**config.mk**
```make
export PLATFORM = asap7
export DESIGN_NAME = dac_tx
export DESIGN_NICKNAME = d
export VERILOG_FILES = /design/src/rtl/dac_pkg.sv /design/src/rtl/bclk_gen.sv /design/src/rtl/dac_tx.sv
export SDC_FILE = /design/constraint.sdc
export NUM_CORES = 1
export LEC_CHECK = 0
export BUFFER_PORTS_ARGS = -buffer_cell BUFx2_ASAP7_75t_R
export CORE_ASPECT_RATIO = 0.75
export CORE_MARGIN = 3
export CORE_UTILIZATION = 40
export CORNER = WC
export DETAILED_ROUTE_END_ITERATION = 10
export SYNTH_ARGS = -nofsm -noshare
export SYNTH_HDL_FRONTEND = slang
export SYNTH_SLANG_ARGS = --single-unit
```
**constraint.sdc**
```tcl
# times in ps, capacitances in fF
create_clock -name clk_i -period 654 [get_ports clk_i]
set_input_delay 130.8 -clock clk_i [delete_from_list [all_inputs] [get_ports clk_i]]
set_output_delay 130.8 -clock clk_i [all_outputs]
set_load 3 [all_outputs]
```
**src/rtl/dac_pkg.sv**
```systemverilog
// dac_pkg: shared types and constants for the serial audio DAC transmitter.
//   dac_state_e      - transmitter state (idle, streaming, finishing last frame)
//   FRAME_BITS       - bclk periods per lrck frame (two 16-bit slots)
//   WORD_BITS        - bits per audio word
//   BCLK_DIV_DEFAULT - default clk cycles per bclk half-period
package dac_pkg;

    typedef enum logic [1:0] {
        StIdle,
        StRun,
        StDrain
    } dac_state_e;

    localparam int unsigned FRAME_BITS       = 32;
    localparam int unsigned WORD_BITS        = 16;
    localparam int unsigned BCLK_DIV_DEFAULT = 16;
    localparam int unsigned DIV_CNT_W        = 8;

endpackage

```
**src/rtl/bclk_gen.sv**
```systemverilog
// bclk_gen: divides clk down to the serial bit clock.
//   clk_i        system clock
//   reset_i      asynchronous active-high reset
//   clear_i      synchronous clear; holds divider and bclk at 0
//   bclk_o       registered bit clock, 50% duty, period 2*BCLK_DIV clk
//   fall_stb_o   high in the clk cycle whose ending edge drives bclk 1->0
//   rise_stb_o   high in the clk cycle whose ending edge drives bclk 0->1
module bclk_gen
    import dac_pkg::*;
#(
    parameter int unsigned BCLK_DIV = BCLK_DIV_DEFAULT
) (
    input  logic clk_i,
    input  logic reset_i,
    input  logic clear_i,
    output logic bclk_o,
    output logic fall_stb_o,
    output logic rise_stb_o
);

    logic [DIV_CNT_W-1:0] cnt_q, cnt_d;
    logic                 bclk_q, bclk_d;
    logic                 tc;

    assign tc = (cnt_q == DIV_CNT_W'(BCLK_DIV - 1));

    always_comb begin
        cnt_d  = cnt_q;
        bclk_d = bclk_q;
        if (clear_i) begin
            cnt_d  = '0;
            bclk_d = 1'b0;
        end else if (tc) begin
            cnt_d  = '0;
            bclk_d = ~bclk_q;
        end else begin
            cnt_d = cnt_q + DIV_CNT_W'(1);
        end
    end

    always_ff @(posedge clk_i or posedge reset_i) begin
        if (reset_i) begin
            cnt_q  <= '0;
            bclk_q <= 1'b0;
        end else begin
            cnt_q  <= cnt_d;
            bclk_q <= bclk_d;
        end
    end

    // Strobes announce the toggle one cycle early so the frame logic can
    // update sdata/lrck on the same edge that drops bclk.
    assign fall_stb_o = !clear_i && tc && bclk_q;
    assign rise_stb_o = !clear_i && tc && !bclk_q;
    assign bclk_o     = bclk_q;

endmodule

```
**src/rtl/dac_tx.sv**
```systemverilog
// dac_tx: left-justified mono serial audio transmitter.
//   clk_i          system clock
//   reset_i        asynchronous active-high reset
//   enable_i       stream while high; low stops at the next frame boundary
//   sample_in_i    16-bit offset-binary sample (0x8000 = zero level)
//   sample_req_o   one-clk pulse: sample_in_i was latched on the previous edge
//   bclk_o         serial bit clock
//   lrck_o         word select, low = left slot, high = right slot
//   sdata_o        serial data, MSB first, two's complement
module dac_tx
    import dac_pkg::*;
#(
    parameter int unsigned BCLK_DIV = BCLK_DIV_DEFAULT
) (
    input  logic                 clk_i,
    input  logic                 reset_i,
    input  logic                 enable_i,
    input  logic [WORD_BITS-1:0] sample_in_i,
    output logic                 sample_req_o,
    output logic                 bclk_o,
    output logic                 lrck_o,
    output logic                 sdata_o
);

    localparam int unsigned PosW = $clog2(FRAME_BITS);

    dac_state_e           state_q, state_d;
    logic [PosW-1:0]      pos_q, pos_d, pos_next;
    logic [WORD_BITS-1:0] word_q, word_d, new_word;
    logic                 lrck_q, lrck_d;
    logic                 sdata_q, sdata_d;
    logic                 req_q, req_d;
    logic                 gen_clear, bclk_fall, bclk_rise;

    assign gen_clear = (state_q == StIdle);

    bclk_gen #(
        .BCLK_DIV(BCLK_DIV)
    ) u_bclk_gen (
        .clk_i     (clk_i),
        .reset_i   (reset_i),
        .clear_i   (gen_clear),
        .bclk_o    (bclk_o),
        .fall_stb_o(bclk_fall),
        .rise_stb_o(bclk_rise)
    );

    // Offset-binary to two's complement is just an MSB flip.
    assign new_word = {~sample_in_i[WORD_BITS-1], sample_in_i[WORD_BITS-2:0]};
    assign pos_next = pos_q + PosW'(1);

    always_comb begin
        state_d = state_q;
        pos_d   = pos_q;
        word_d  = word_q;
        lrck_d  = lrck_q;
        sdata_d = sdata_q;
        req_d   = 1'b0;

        case (state_q)
            StIdle: begin
                if (enable_i) begin
                    // Bit clock is still low here, so presenting word[15] now
                    // lines it up for the first rising edge.
                    state_d = StRun;
                    pos_d   = '0;
                    word_d  = new_word;
                    req_d   = 1'b1;
                    lrck_d  = 1'b0;
                    sdata_d = new_word[WORD_BITS-1];
                end
            end
            StRun, StDrain: begin
                if (state_q == StRun && !enable_i) begin
                    state_d = StDrain;
                end else if (state_q == StDrain && enable_i) begin
                    state_d = StRun;
                end

                if (bclk_fall) begin
                    if (pos_q == PosW'(FRAME_BITS - 1)) begin
                        if (state_q == StRun || enable_i) begin
                            pos_d   = '0;
                            word_d  = new_word;
                            req_d   = 1'b1;
                            lrck_d  = 1'b0;
                            sdata_d = new_word[WORD_BITS-1];
                        end else begin
                            state_d = StIdle;
                            pos_d   = '0;
                            lrck_d  = 1'b0;
                            sdata_d = 1'b0;
                        end
                    end else begin
                        pos_d   = pos_next;
                        lrck_d  = pos_next[PosW-1];
                        // 15 - (p mod 16) is the bitwise inverse of p[3:0].
                        sdata_d = word_q[~pos_next[PosW-2:0]];
                    end
                end
            end
            default: begin
                state_d = StIdle;
            end
        endcase
    end

    always_ff @(posedge clk_i or posedge reset_i) begin
        if (reset_i) begin
            state_q <= StIdle;
            pos_q   <= '0;
            word_q  <= '0;
            lrck_q  <= 1'b0;
            sdata_q <= 1'b0;
            req_q   <= 1'b0;
        end else begin
            state_q <= state_d;
            pos_q   <= pos_d;
            word_q  <= word_d;
            lrck_q  <= lrck_d;
            sdata_q <= sdata_d;
            req_q   <= req_d;
        end
    end

    assign sample_req_o = req_q;
    assign lrck_o       = lrck_q;
    assign sdata_o      = sdata_q;

    // Divider can only announce one direction of toggle per cycle.
    assert property (@(posedge clk_i) disable iff (reset_i) !(bclk_rise && bclk_fall));

endmodule

```
**asap7_excerpts/config.mk**
```make
# Excerpt of asap7/config.mk
# The design's config.mk overrides what is set with ?=.
export DONT_USE_CELLS          = *x1p*_ASAP7* *xp*_ASAP7*
export DONT_USE_CELLS          += SDF* ICG*
export MIN_ROUTING_LAYER       ?= M2
export MIN_CLK_ROUTING_LAYER   ?= M4
export MAX_ROUTING_LAYER       ?= M7
```
**asap7_excerpts/tech.lef**
```lef
# Excerpt of asap7/lef/asap7_tech_1x_201209.lef
LAYER M2
  TYPE ROUTING ;
  DIRECTION HORIZONTAL ;
  WIDTH 0.018 ;
  PITCH 0.045 0.036 ;
END M2
LAYER M3
  TYPE ROUTING ;
  DIRECTION VERTICAL ;
  PITCH 0.036 ;
  WIDTH 0.018 ;
END M3
LAYER M4
  TYPE ROUTING ;
  DIRECTION HORIZONTAL ;
  PITCH 0.048 ;
  WIDTH 0.024 ;
END M4
LAYER M5
  TYPE ROUTING ;
  DIRECTION VERTICAL ;
  PITCH 0.048 ;
  WIDTH 0.024 ;
END M5
LAYER M6
  TYPE ROUTING ;
  DIRECTION HORIZONTAL ;
  PITCH 0.064 ;
  WIDTH 0.032 ;
END M6
LAYER M7
  TYPE ROUTING ;
  DIRECTION VERTICAL ;
  PITCH 0.064 ;
  WIDTH 0.032 ;
  TYPE ROUTING ;
  DIRECTION VERTICAL ;
END M7
# Excerpt of asap7/lef/asap7sc7p5t_28_R_1x_220121a.lef
SITE asap7sc7p5t
  CLASS CORE ;
  SIZE 0.054 BY 0.270 ;
END asap7sc7p5t
```
**asap7_excerpts/setRC.tcl**
```tcl
# Excerpt of asap7/setRC.tcl
# kohm/um and fF/um, for estimates until the routed wires are extracted.
set_layer_rc -layer M2 -resistance 4.62311E-02 -capacitance 1.84542E-01
set_layer_rc -layer M3 -resistance 3.63251E-02 -capacitance 1.53955E-01
set_layer_rc -layer M4 -resistance 2.03083E-02 -capacitance 1.89434E-01
set_layer_rc -layer M5 -resistance 1.93005E-02 -capacitance 1.71593E-01
set_layer_rc -layer M6 -resistance 1.18619E-02 -capacitance 1.76146E-01
set_layer_rc -layer M7 -resistance 1.25311E-02 -capacitance 1.47030E-01
set_wire_rc -signal -resistance 3.23151E-02 -capacitance 1.73323E-01
set_wire_rc -clock -resistance 5.13971E-02 -capacitance 1.44549E-01
```
**asap7_excerpts/cells.lib**
```liberty
/* An excerpt, not the whole library; the values are those that the flow read. It holds, for a
   selection of cell families, the type with the most total area after synthesis of run 1. It also
   covers part of the worst setup path after synthesis of run 1. Delay tables are given for some
   arcs of that path. Where several tables fit an arc's edges, the slowest sets its delay; tables
   that set no delay on this path are left out. All files have the units and conditions of the
   first. Everything else is left out. */
/* asap7/lib/NLDM/asap7sc7p5t_AO_RVT_SS_nldm_211120.lib.gz */
library (asap7sc7p5t_AO_RVT_SS_nldm_211120) {
  delay_model : table_lookup;
  capacitive_load_unit (1,ff);
  leakage_power_unit : "1pW";
  time_unit : "1ps";
  voltage_unit : "1V";
  nom_temperature : 100;
  nom_voltage : 0.63;
  operating_conditions (PVT_0P63V_100C) {
    process : 1;
    temperature : 100;
    voltage : 0.63;
  }
  lu_table_template (delay_template_7x7_x1) {
    variable_1 : input_net_transition;
    variable_2 : total_output_net_capacitance;
  }
  cell (AO22x2_ASAP7_75t_R) {
    area : 0.1458;
    pin (Y) {
      direction : output;
      function : "(A1 * A2) + (B1 * B2)";
      max_capacitance : 92.16;
      timing () {
        related_pin : "B2";
        timing_sense : positive_unate;
        timing_type : combinational;
        when : "(!A1 * A2 * B1)";
        cell_fall (delay_template_7x7_x1) {
          index_1 ("5, 10, 20, 40, 80, 160, 320");
          index_2 ("1.44, 2.88, 5.76, 11.52, 23.04, 46.08, 92.16");
          values ( \
            "38.35, 43.7419, 52.5448, 67.7928, 96.1789, 152.267, 263.914", \
            "39.719, 45.0536, 53.8265, 69.0453, 97.538, 153.57, 265.208", \
            "42.321, 47.6936, 56.4663, 71.6812, 100.197, 156.234, 267.874", \
            "48.5419, 53.9151, 62.5897, 77.8281, 106.344, 162.376, 274.014", \
            "59.2908, 64.8341, 73.7396, 88.9859, 117.497, 173.553, 285.179", \
            "73.9176, 79.797, 89.0778, 104.57, 133.528, 189.613, 301.149", \
            "93.2589, 99.6352, 109.542, 125.651, 154.736, 211.064, 323.12" \
          );
        }
      }
    }
    pin (A1) {
      direction : input;
      capacitance : 0.470834;
    }
    pin (A2) {
      direction : input;
      capacitance : 0.516788;
    }
    pin (B1) {
      direction : input;
      capacitance : 0.504317;
    }
    pin (B2) {
      direction : input;
      capacitance : 0.543511;
    }
  }
}
/* asap7/lib/NLDM/asap7sc7p5t_INVBUF_RVT_SS_nldm_220122.lib.gz */
library (asap7sc7p5t_INVBUF_RVT_SS_nldm_211120) {
  cell (INVx1_ASAP7_75t_R) {
    area : 0.04374;
    leakage_power () {
      value : 707.158;
    }
    pin (Y) {
      direction : output;
      function : "!A";
      max_capacitance : 46.08;
    }
    pin (A) {
      direction : input;
      capacitance : 0.578766;
    }
  }
}
/* asap7/lib/NLDM/asap7sc7p5t_OA_RVT_SS_nldm_211120.lib.gz */
library (asap7sc7p5t_OA_RVT_SS_nldm_211120) {
  cell (OA21x2_ASAP7_75t_R) {
    area : 0.10206;
    leakage_power () {
      value : 2495.68;
    }
    pin (Y) {
      direction : output;
      function : "(A1 * B) + (A2 * B)";
      max_capacitance : 92.16;
    }
    pin (A1) {
      direction : input;
      capacitance : 0.513005;
    }
    pin (A2) {
      direction : input;
      capacitance : 0.542924;
    }
    pin (B) {
      direction : input;
      capacitance : 0.531608;
    }
  }
}
/* asap7/lib/NLDM/asap7sc7p5t_SEQ_RVT_SS_nldm_220123.lib */
library (asap7sc7p5t_SEQ_RVT_SS_nldm_220123) {
  cell (DFFASRHQNx1_ASAP7_75t_R) {
    area : 0.37908;
    leakage_power () {
      value : 4004.39;
    }
    pin (QN) {
      direction : output;
      function : "IQN";
      max_capacitance : 46.08;
    }
    pin (CLK) {
      direction : input;
      capacitance : 0.433982;
    }
    pin (D) {
      direction : input;
      capacitance : 0.527811;
    }
    pin (RESETN) {
      direction : input;
      capacitance : 0.704025;
    }
    pin (SETN) {
      direction : input;
      capacitance : 1.02641;
    }
    ff (IQN,IQNN) {
      clear : "!SETN";
      clocked_on : "CLK";
      next_state : "!D";
      preset : "!RESETN";
    }
  }
}
/* asap7/lib/NLDM/asap7sc7p5t_SIMPLE_RVT_SS_nldm_211120.lib.gz */
library (asap7sc7p5t_SIMPLE_RVT_SS_nldm_211120) {
  lu_table_template (delay_template_7x7_x1) {
    variable_1 : input_net_transition;
    variable_2 : total_output_net_capacitance;
  }
  cell (OR2x2_ASAP7_75t_R) {
    area : 0.08748;
    pin (Y) {
      direction : output;
      function : "(A) + (B)";
      max_capacitance : 92.16;
      timing () {
        related_pin : "B";
        timing_sense : positive_unate;
        timing_type : combinational;
        cell_fall (delay_template_7x7_x1) {
          index_1 ("5, 10, 20, 40, 80, 160, 320");
          index_2 ("1.44, 2.88, 5.76, 11.52, 23.04, 46.08, 92.16");
          values ( \
            "34.7275, 39.9326, 48.5445, 63.5951, 92.0088, 148.013, 259.644", \
            "35.9717, 41.1937, 49.8034, 64.8681, 93.2879, 149.302, 260.933", \
            "38.7949, 44.0292, 52.6406, 67.7275, 96.1593, 152.161, 263.814", \
            "45.0362, 50.2291, 58.7949, 73.7992, 102.232, 158.231, 269.898", \
            "54.9314, 60.3567, 69.2034, 84.3822, 112.741, 168.696, 280.325", \
            "68.0099, 73.7412, 82.8681, 98.4139, 127.151, 182.829, 294.345", \
            "84.452, 90.7767, 100.509, 116.217, 145.016, 201.208, 313.146" \
          );
        }
      }
    }
    pin (A) {
      direction : input;
      capacitance : 0.473034;
    }
    pin (B) {
      direction : input;
      capacitance : 0.486821;
    }
  }
  cell (OR3x1_ASAP7_75t_R) {
    area : 0.08748;
    leakage_power () {
      value : 1201.74;
    }
    pin (Y) {
      direction : output;
      function : "(A) + (B) + (C)";
      max_capacitance : 46.08;
    }
    pin (A) {
      direction : input;
      capacitance : 0.549179;
    }
    pin (B) {
      direction : input;
      capacitance : 0.510903;
    }
    pin (C) {
      direction : input;
      capacitance : 0.511424;
    }
  }
}
```
The excerpt's cells in the synthesized netlist of run 1
cells by type
  cell type                      number  total area (um^2)
  DFFASRHQNx1                    34      12.889
  OR3x1                          22      1.925
  OA21x2                         18      1.837
  INVx1                          30      1.312
  OR2x2                          3       0.262
  AO22x2                         1       0.146
  types not in the excerpt (27)  77      8.544
  all cells                      185     26.915

Worst setup path after synthesis of run 1, arc by arc
No wires, ideal clock.

start of the path
  kind = flip-flop to flip-flop
  launch clock arrival = 0.0 ps

arc by arc
  cell type    pins       edge in and out  input slew (ps)  output load (fF)  cell delay (ps)
  DFFASRHQNx1  CLK to QN  rise to fall     0.0              4.54              113.9
  OR5x1        C to Y     fall to fall     75.6             3.08              98.9
  OR2x2        B to Y     fall to fall     51.3             1.58              48.3
  AO22x2       B2 to Y    fall to fall     19.1             4.19              51.4
  BUFx6f       A to Y     fall to fall     31.8             5.14              35.5
  OA21x2       A2 to Y    fall to fall     16.4             1.06              37.9
  AOI21x1      B to Y     fall to rise     16.0             0.53              17.0

end of the path
  arrival = 402.9 ps
  data required time = 617.9 ps
  path slack = 215.0 ps

==> results.cfg, run 1 <==
[critical_path]
r2r_start = pos_q[0]$_DFFE_PP0P_
r2r_cells = 5
criticalPathCategory = reg -> reg
cp.required_ps = 702
path_max_fanout = 16
critPathLaunch = pos_q[0]$_DFFE_PP0P_
crit_buf_inv = 0
critPathTopFamily = simple AND/OR/NAND/NOR gates
r2r_end = word_q[15]$_DFFE_PP0P_
slowest_stage = DFFASRHQNx1
cp.arrival_ps = 526
cp_slowest_stage_delay_ps = 154
endpoint_kind = flop
ff2ff_setup_slack_ps = 176
startpoint_type = flop
critical_path.cell_chain = OR5x1 > OR2x2 > AO22x2 > OA21x2 > AOI21x1

[job]
drv_cap = 0

[cts]
postCtsHoldBufs = 0
cts_sinks = 34
clk_pin_slew_ps = 48
cts_made_buffers = 5
clk_latency_ps = 76
ctsResizeCount = 0
cts_root_buf = BUFx2
cts_tree = built
h-tree-depth = 2
postCtsSetupBuffers = 0
cts_buffer_depth = 2

[finish]
utilization_pct = 49.9
regArea_um2 = 12.9
layout-drive-gt1-share_pct = 32.6
nNetsFinal = 260
syn2layout_area_growth_pct = 17.5
postLayoutCellArea_um2 = 31.6
num_antenna_cells = 0
fillCellCount = 347
multi_input_area_um2 = 11.9
fin_cells = 292

[sta]
tns_ps = 0
worst_slack_ps = 176
finalMaxSlewViolations = 0
min_period_over_period_pct = 73.0
fmax_mhz = 2090
skew_ps = 7.07
fin_hold_ws_ps = 60.9
tightest_slew_ps = 225
finalHoldViolCount = 0
setup_viol = 0
relSlewSlack_pct = 29.6
finalCriticalPeriod_ps = 478
rsz0062_at_grt = false

[power]
total_power_mw = 0.116
peakVddDrop_v = 0.000888
p_leak_nw = 301
power.density_mw_per_mm2 = 3680

[routing]
m4_length_um = 43
wire_per_inst_um = 1.77
routed-wl-m3_um = 200
detail-route-antenna-nets = 0
drc = 0
wl_m2_um = 245
wl_um = 517
num_vias = 1764
vias_per_cell = 6.04
drtIter0Drc = 23
dr.pass1.iters = 4

[worst_hold_path]
hold_depth = 2
hp-class = in -> reg
min_to = word_q[15]$_DFFE_PP0P_
hp-start = sample_in_i[15]

[run_status]
outcome = finished clean

[grt]
grt_overflow = 0
grt_pass1_vias = 1586
grt_pass1_wl_um = 819
grt_max_degree = 35
grt_usage_pct = 3.14

[die]
die-height_um = 13.1
rows = 25
die-area_um2 = 203
ios = 23
core_area_um2 = 63.4
start_util_pct = 42.4
die_w_um = 15.5

[synthesis]
synth_flop_cell = DFFASRHQNx1
synth_cell_types = 33
yosysWarningCount = 1
syn_area_um2 = 26.9
synthCells = 185
syn_avg_cell_area_um2 = 0.145
ys_ff_latch = 34
synth_sequential_area_ratio_pct = 47.9
async_flop_share_pct = 100

[place]
dp.cells = 284
post-place-ws_ps = 178
hpwl_um = 400
gp_congestion = 0.545
io_buffers = 22
placed_cell_area_um2 = 30.7
-- cells in the mapped netlist, types with 4 or more instances --
master	number	area share [%]
AO21x1	5	1.6
DFFASRHQNx1	34	48
OA21x2	18	6.8
INVx1	30	4.9
NOR2x1	5	1.6
XOR2x2	4	2.4
AND2x2	10	3.3
NAND2x1	5	1.6
XNOR2x2	4	2.4
AND3x1	12	3.9
OR3x1	22	7.2
-- registers in the layout, indices dropped and copies added, names as in the netlist --
name,flops
pos_q,5
sample_req_o,1
sdata_o,1
state_q,2
u_bclk_gen.bclk_o,1
u_bclk_gen.cnt_q,8
word_q,16
-- cells in the final DEF (no fill, tap or decap) --
cell type,n
OAI21x1,2
OA21x2,18
AND3x1,12
OA211x2,3
OR4x2,1
NAND2x1,5
INVx2,1
AND4x1,2
OR5x1,1
AOI22x1,1
BUFx2,28
XNOR2x2,4
NOR2x1,5
INVx1,29
AND5x1,1
OAI22x1,1
AOI21x1,1
AO32x1,2
DFFASRHQNx1,34
XOR2x2,4
TIEHIx1,34
AND2x2,10
NOR3x1,2
AO22x1,1
AO22x2,1
BUFx8,3
AO21x1,5
AO31x2,1
OR4x1,3
OR3x1,22
OR2x2,3
AND5x2,1
AND2x4,1
-- cell type report --
cell class / instances / area share (%)
sequential: 34 / 40.8
tie: 34 / 4.70
inverter: 30 / 4.20
tap: 50 / 4.61
timing repair buffer: 23 / 5.30
multi-input combinational: 113 / 37.6
clock buffer: 8 / 2.81
-- where the power goes --
part / switching (mW) / leakage, nW / internal, mW / total [mW]
combinational: 0.0135 / 209 / 0.0154 / 0.0291
sequential: 0.00523 / 77.8 / 0.0487 / 0.0540
clock: 0.0152 / 14.6 / 0.0181 / 0.0333
-- how the worst max path moves through the flow --
| stage | slack, ps | depth (start not counted) | to |
|---|---|---|---|
| after detailed placement | 178 | 5 | word_q[15]$_DFFE_PP0P_ |
| final | 176 | 5 | word_q[15]$_DFFE_PP0P_ |
| after floorplan | 215 | 6 | word_q[15]$_DFFE_PP0P_ |
| after global placement | 188 | 5 | word_q[15]$_DFFE_PP0P_ |
| after global routing | 160 | 5 | word_q[15]$_DFFE_PP0P_ |
| after CTS | 173 | 5 | word_q[15]$_DFFE_PP0P_ |
-- layer usage --
layer / up-vias / global-route usage [%] / share of wire, %
M4: 14 / 1.56 / 8.3
M3: 72 / 4.81 / 39
M6: 0 / 0 / 0
M7: - / 0 / 0
M2: 979 / 7.59 / 47
M1: 699 / - / -
M5: 0 / 1.54 / 5.4
-- logic make-up (layout without fill, tap and decap cells) --
group,count (synthesis),in the layout,synth area share (%)
buf+inv,37,61,7.75
other cells,1,34,0.163
xor+xnor,8,8,4.77
flops,34,34,47.9
compound gates,36,36,14.9
simple gates,69,69,24.5
-- worst register-to-register path: stages, from the launching register on --
cell	delay (ps)
DFFASRHQNx1	154
OR5x1	105
OR2x2	51
AO22x2	67
OA21x2	55
AOI21x1	19
Note: power is estimated with default switching activity, not from simulation.
==> run 2: changes to the inputs <==
- clock period: 654 -> 450 ps (I/O delays scaled with it)
==> results.cfg, run 2 (synthesis gave the netlist of run 1 again) <==
[run_status]
outcome = finished clean

[sta]
finalHoldViolCount = 0
fmax_mhz = 2360
rsz0062_at_grt = false
min_period_over_period_pct = 94.3
finalMaxSlewViolations = 0
tns_ps = 0
finalCriticalPeriod_ps = 424
tightest_slew_ps = 226
skew_ps = 8.28
setup_viol = 0
relSlewSlack_pct = 29.3

[critical_path]
r2r_end = word_q[7]$_DFFE_PP0P_
r2r_start = u_bclk_gen.cnt_q[5]$_DFF_PP0_
slowest_stage = DFFASRHQNx1
cp.required_ps = 500
critPathTopFamily = simple AND/OR/NAND/NOR gates
r2r_cells = 5
criticalPathCategory = reg -> reg
startpoint_type = flop
cp_slowest_stage_delay_ps = 109
ff2ff_setup_slack_ps = 26
crit_buf_inv = 0
path_max_fanout = 17
critical_path.cell_chain = AND4x1 > AND5x2 > OR2x2 > AND2x4 > OA21x2
endpoint_kind = flop
cp.arrival_ps = 474

[finish]
layout_commonest_cell = BUFx2
largest_registers = word_q x16, u_bclk_gen.cnt_q x8, pos_q x5
regArea_um2 = 12.9
syn2layout_area_growth_pct = 20.0
utilization_pct = 50.9
nNetsFinal = 270
multi_input_area_um2 = 11.9
top_register = word_q
fillCellCount = 354
most-common-layout-cells = BUFx2, DFFASRHQNx1, TIEHIx1
num_antenna_cells = 0
largest_register_ff_count = 16
layout-drive-gt1-share_pct = 35.3

[cts]
clk_latency_ps = 78
h-tree-depth = 2
cts_root_buf = BUFx2
postCtsSetupBuffers = 0
cts_made_buffers = 5
postCtsHoldBufs = 0
clk_pin_slew_ps = 50
cts_sinks = 34
cts_tree = built
cts_buffer_depth = 2
ctsResizeCount = 0

[routing]
wl_m2_um = 237
drtIter0Drc = 43
detail-route-antenna-nets = 0
num_vias = 1851
drc = 0
wl_um = 510
wire_per_inst_um = 1.69
m4_length_um = 52
dr.pass1.iters = 3
routed-wl-m3_um = 190
vias_per_cell = 6.13

[die]
core_area_um2 = 63.4
rows = 25
die-area_um2 = 203
start_util_pct = 42.4
die-height_um = 13.1
ios = 23
die_w_um = 15.5

[worst_hold_path]
hold_depth = 2
hp-class = in -> reg
hp-start = sample_in_i[15]
min_to = word_q[15]$_DFFE_PP0P_

[power]
peakVddDrop_v = 0.00113
power.density_mw_per_mm2 = 5210
p_leak_nw = 314

[place]
hpwl_um = 392
io_buffers = 22
gp_congestion = 0.557

[grt]
grt_pass1_wl_um = 821
grt_pass1_vias = 1599
grt_usage_pct = 3.17
grt_max_degree = 35
grt_overflow = 0

[job]
drv_cap = 0
## run 2: stage by stage
step	power, mW	hold slack (ps)	area, um2	setup slack [ps]	cells
floorplan	0.117	81.7	28.4	11.0	218
global placement	0.123	106	31.5	38.3	294
detailed placement	0.123	107	31.5	35.0	294
CTS	0.169	15.0	32.3	28.0	302
global route	0.174	10.7	32.3	13.7	302
finish	0.168	18.7	32.3	25.8	302
## run 2: worst register-to-register path, delay by kind of cell, from the launching register on
family	cells	stage delay, ps
simple gates	4	241
flops	1	109
compound gates	1	46
## run 2: worst max path at each step
stage	from	to	slack, ps	cells past startpoint
final	u_bclk_gen.cnt_q[5]$_DFF_PP0_	word_q[7]$_DFFE_PP0P_	26	5
after global routing	u_bclk_gen.cnt_q[5]$_DFF_PP0_	word_q[15]$_DFFE_PP0P_	14	6
after CTS	u_bclk_gen.cnt_q[5]$_DFF_PP0_	word_q[15]$_DFFE_PP0P_	28	6
after detailed placement	u_bclk_gen.cnt_q[5]$_DFF_PP0_	word_q[15]$_DFFE_PP0P_	35	6
after global placement	pos_q[1]$_DFFE_PP0P_	sdata_o$_DFFE_PP0P_	38	6
after floorplan	pos_q[2]$_DFFE_PP0P_	word_q[15]$_DFFE_PP0P_	11	6
## run 2: per-layer routing
metal | up-vias | global-route usage [%] | share of wire (%)
M3 | 75 | 4.63 | 37
M2 | 1038 | 7.83 | 46
M7 | - | 0 | 0
M5 | 0 | 1.68 | 5.9
M4 | 19 | 1.52 | 10
M6 | 0 | 0 | 0
M1 | 719 | - | -
## run 2: cell type report
class | count | share of cell area, %
Clock buffer | 8 | 2.53
Inverter | 30 | 4.11
Multi-Input combinational cell | 113 | 36.8
Sequential cell | 34 | 39.9
Tap cell | 50 | 4.51
Tie cell | 34 | 4.60
Timing Repair Buffer | 33 | 7.49
## run 2: power by group
group | internal [mW] | total [mW] | switching [mW] | leakage (nW)
Combinational | 0.0230 | 0.0438 | 0.0206 | 223
Clock | 0.0236 | 0.0467 | 0.0230 | 13.2
Sequential | 0.0707 | 0.0777 | 0.00696 | 77.8
Total | 0.117 | 0.168 | 0.0506 | 314
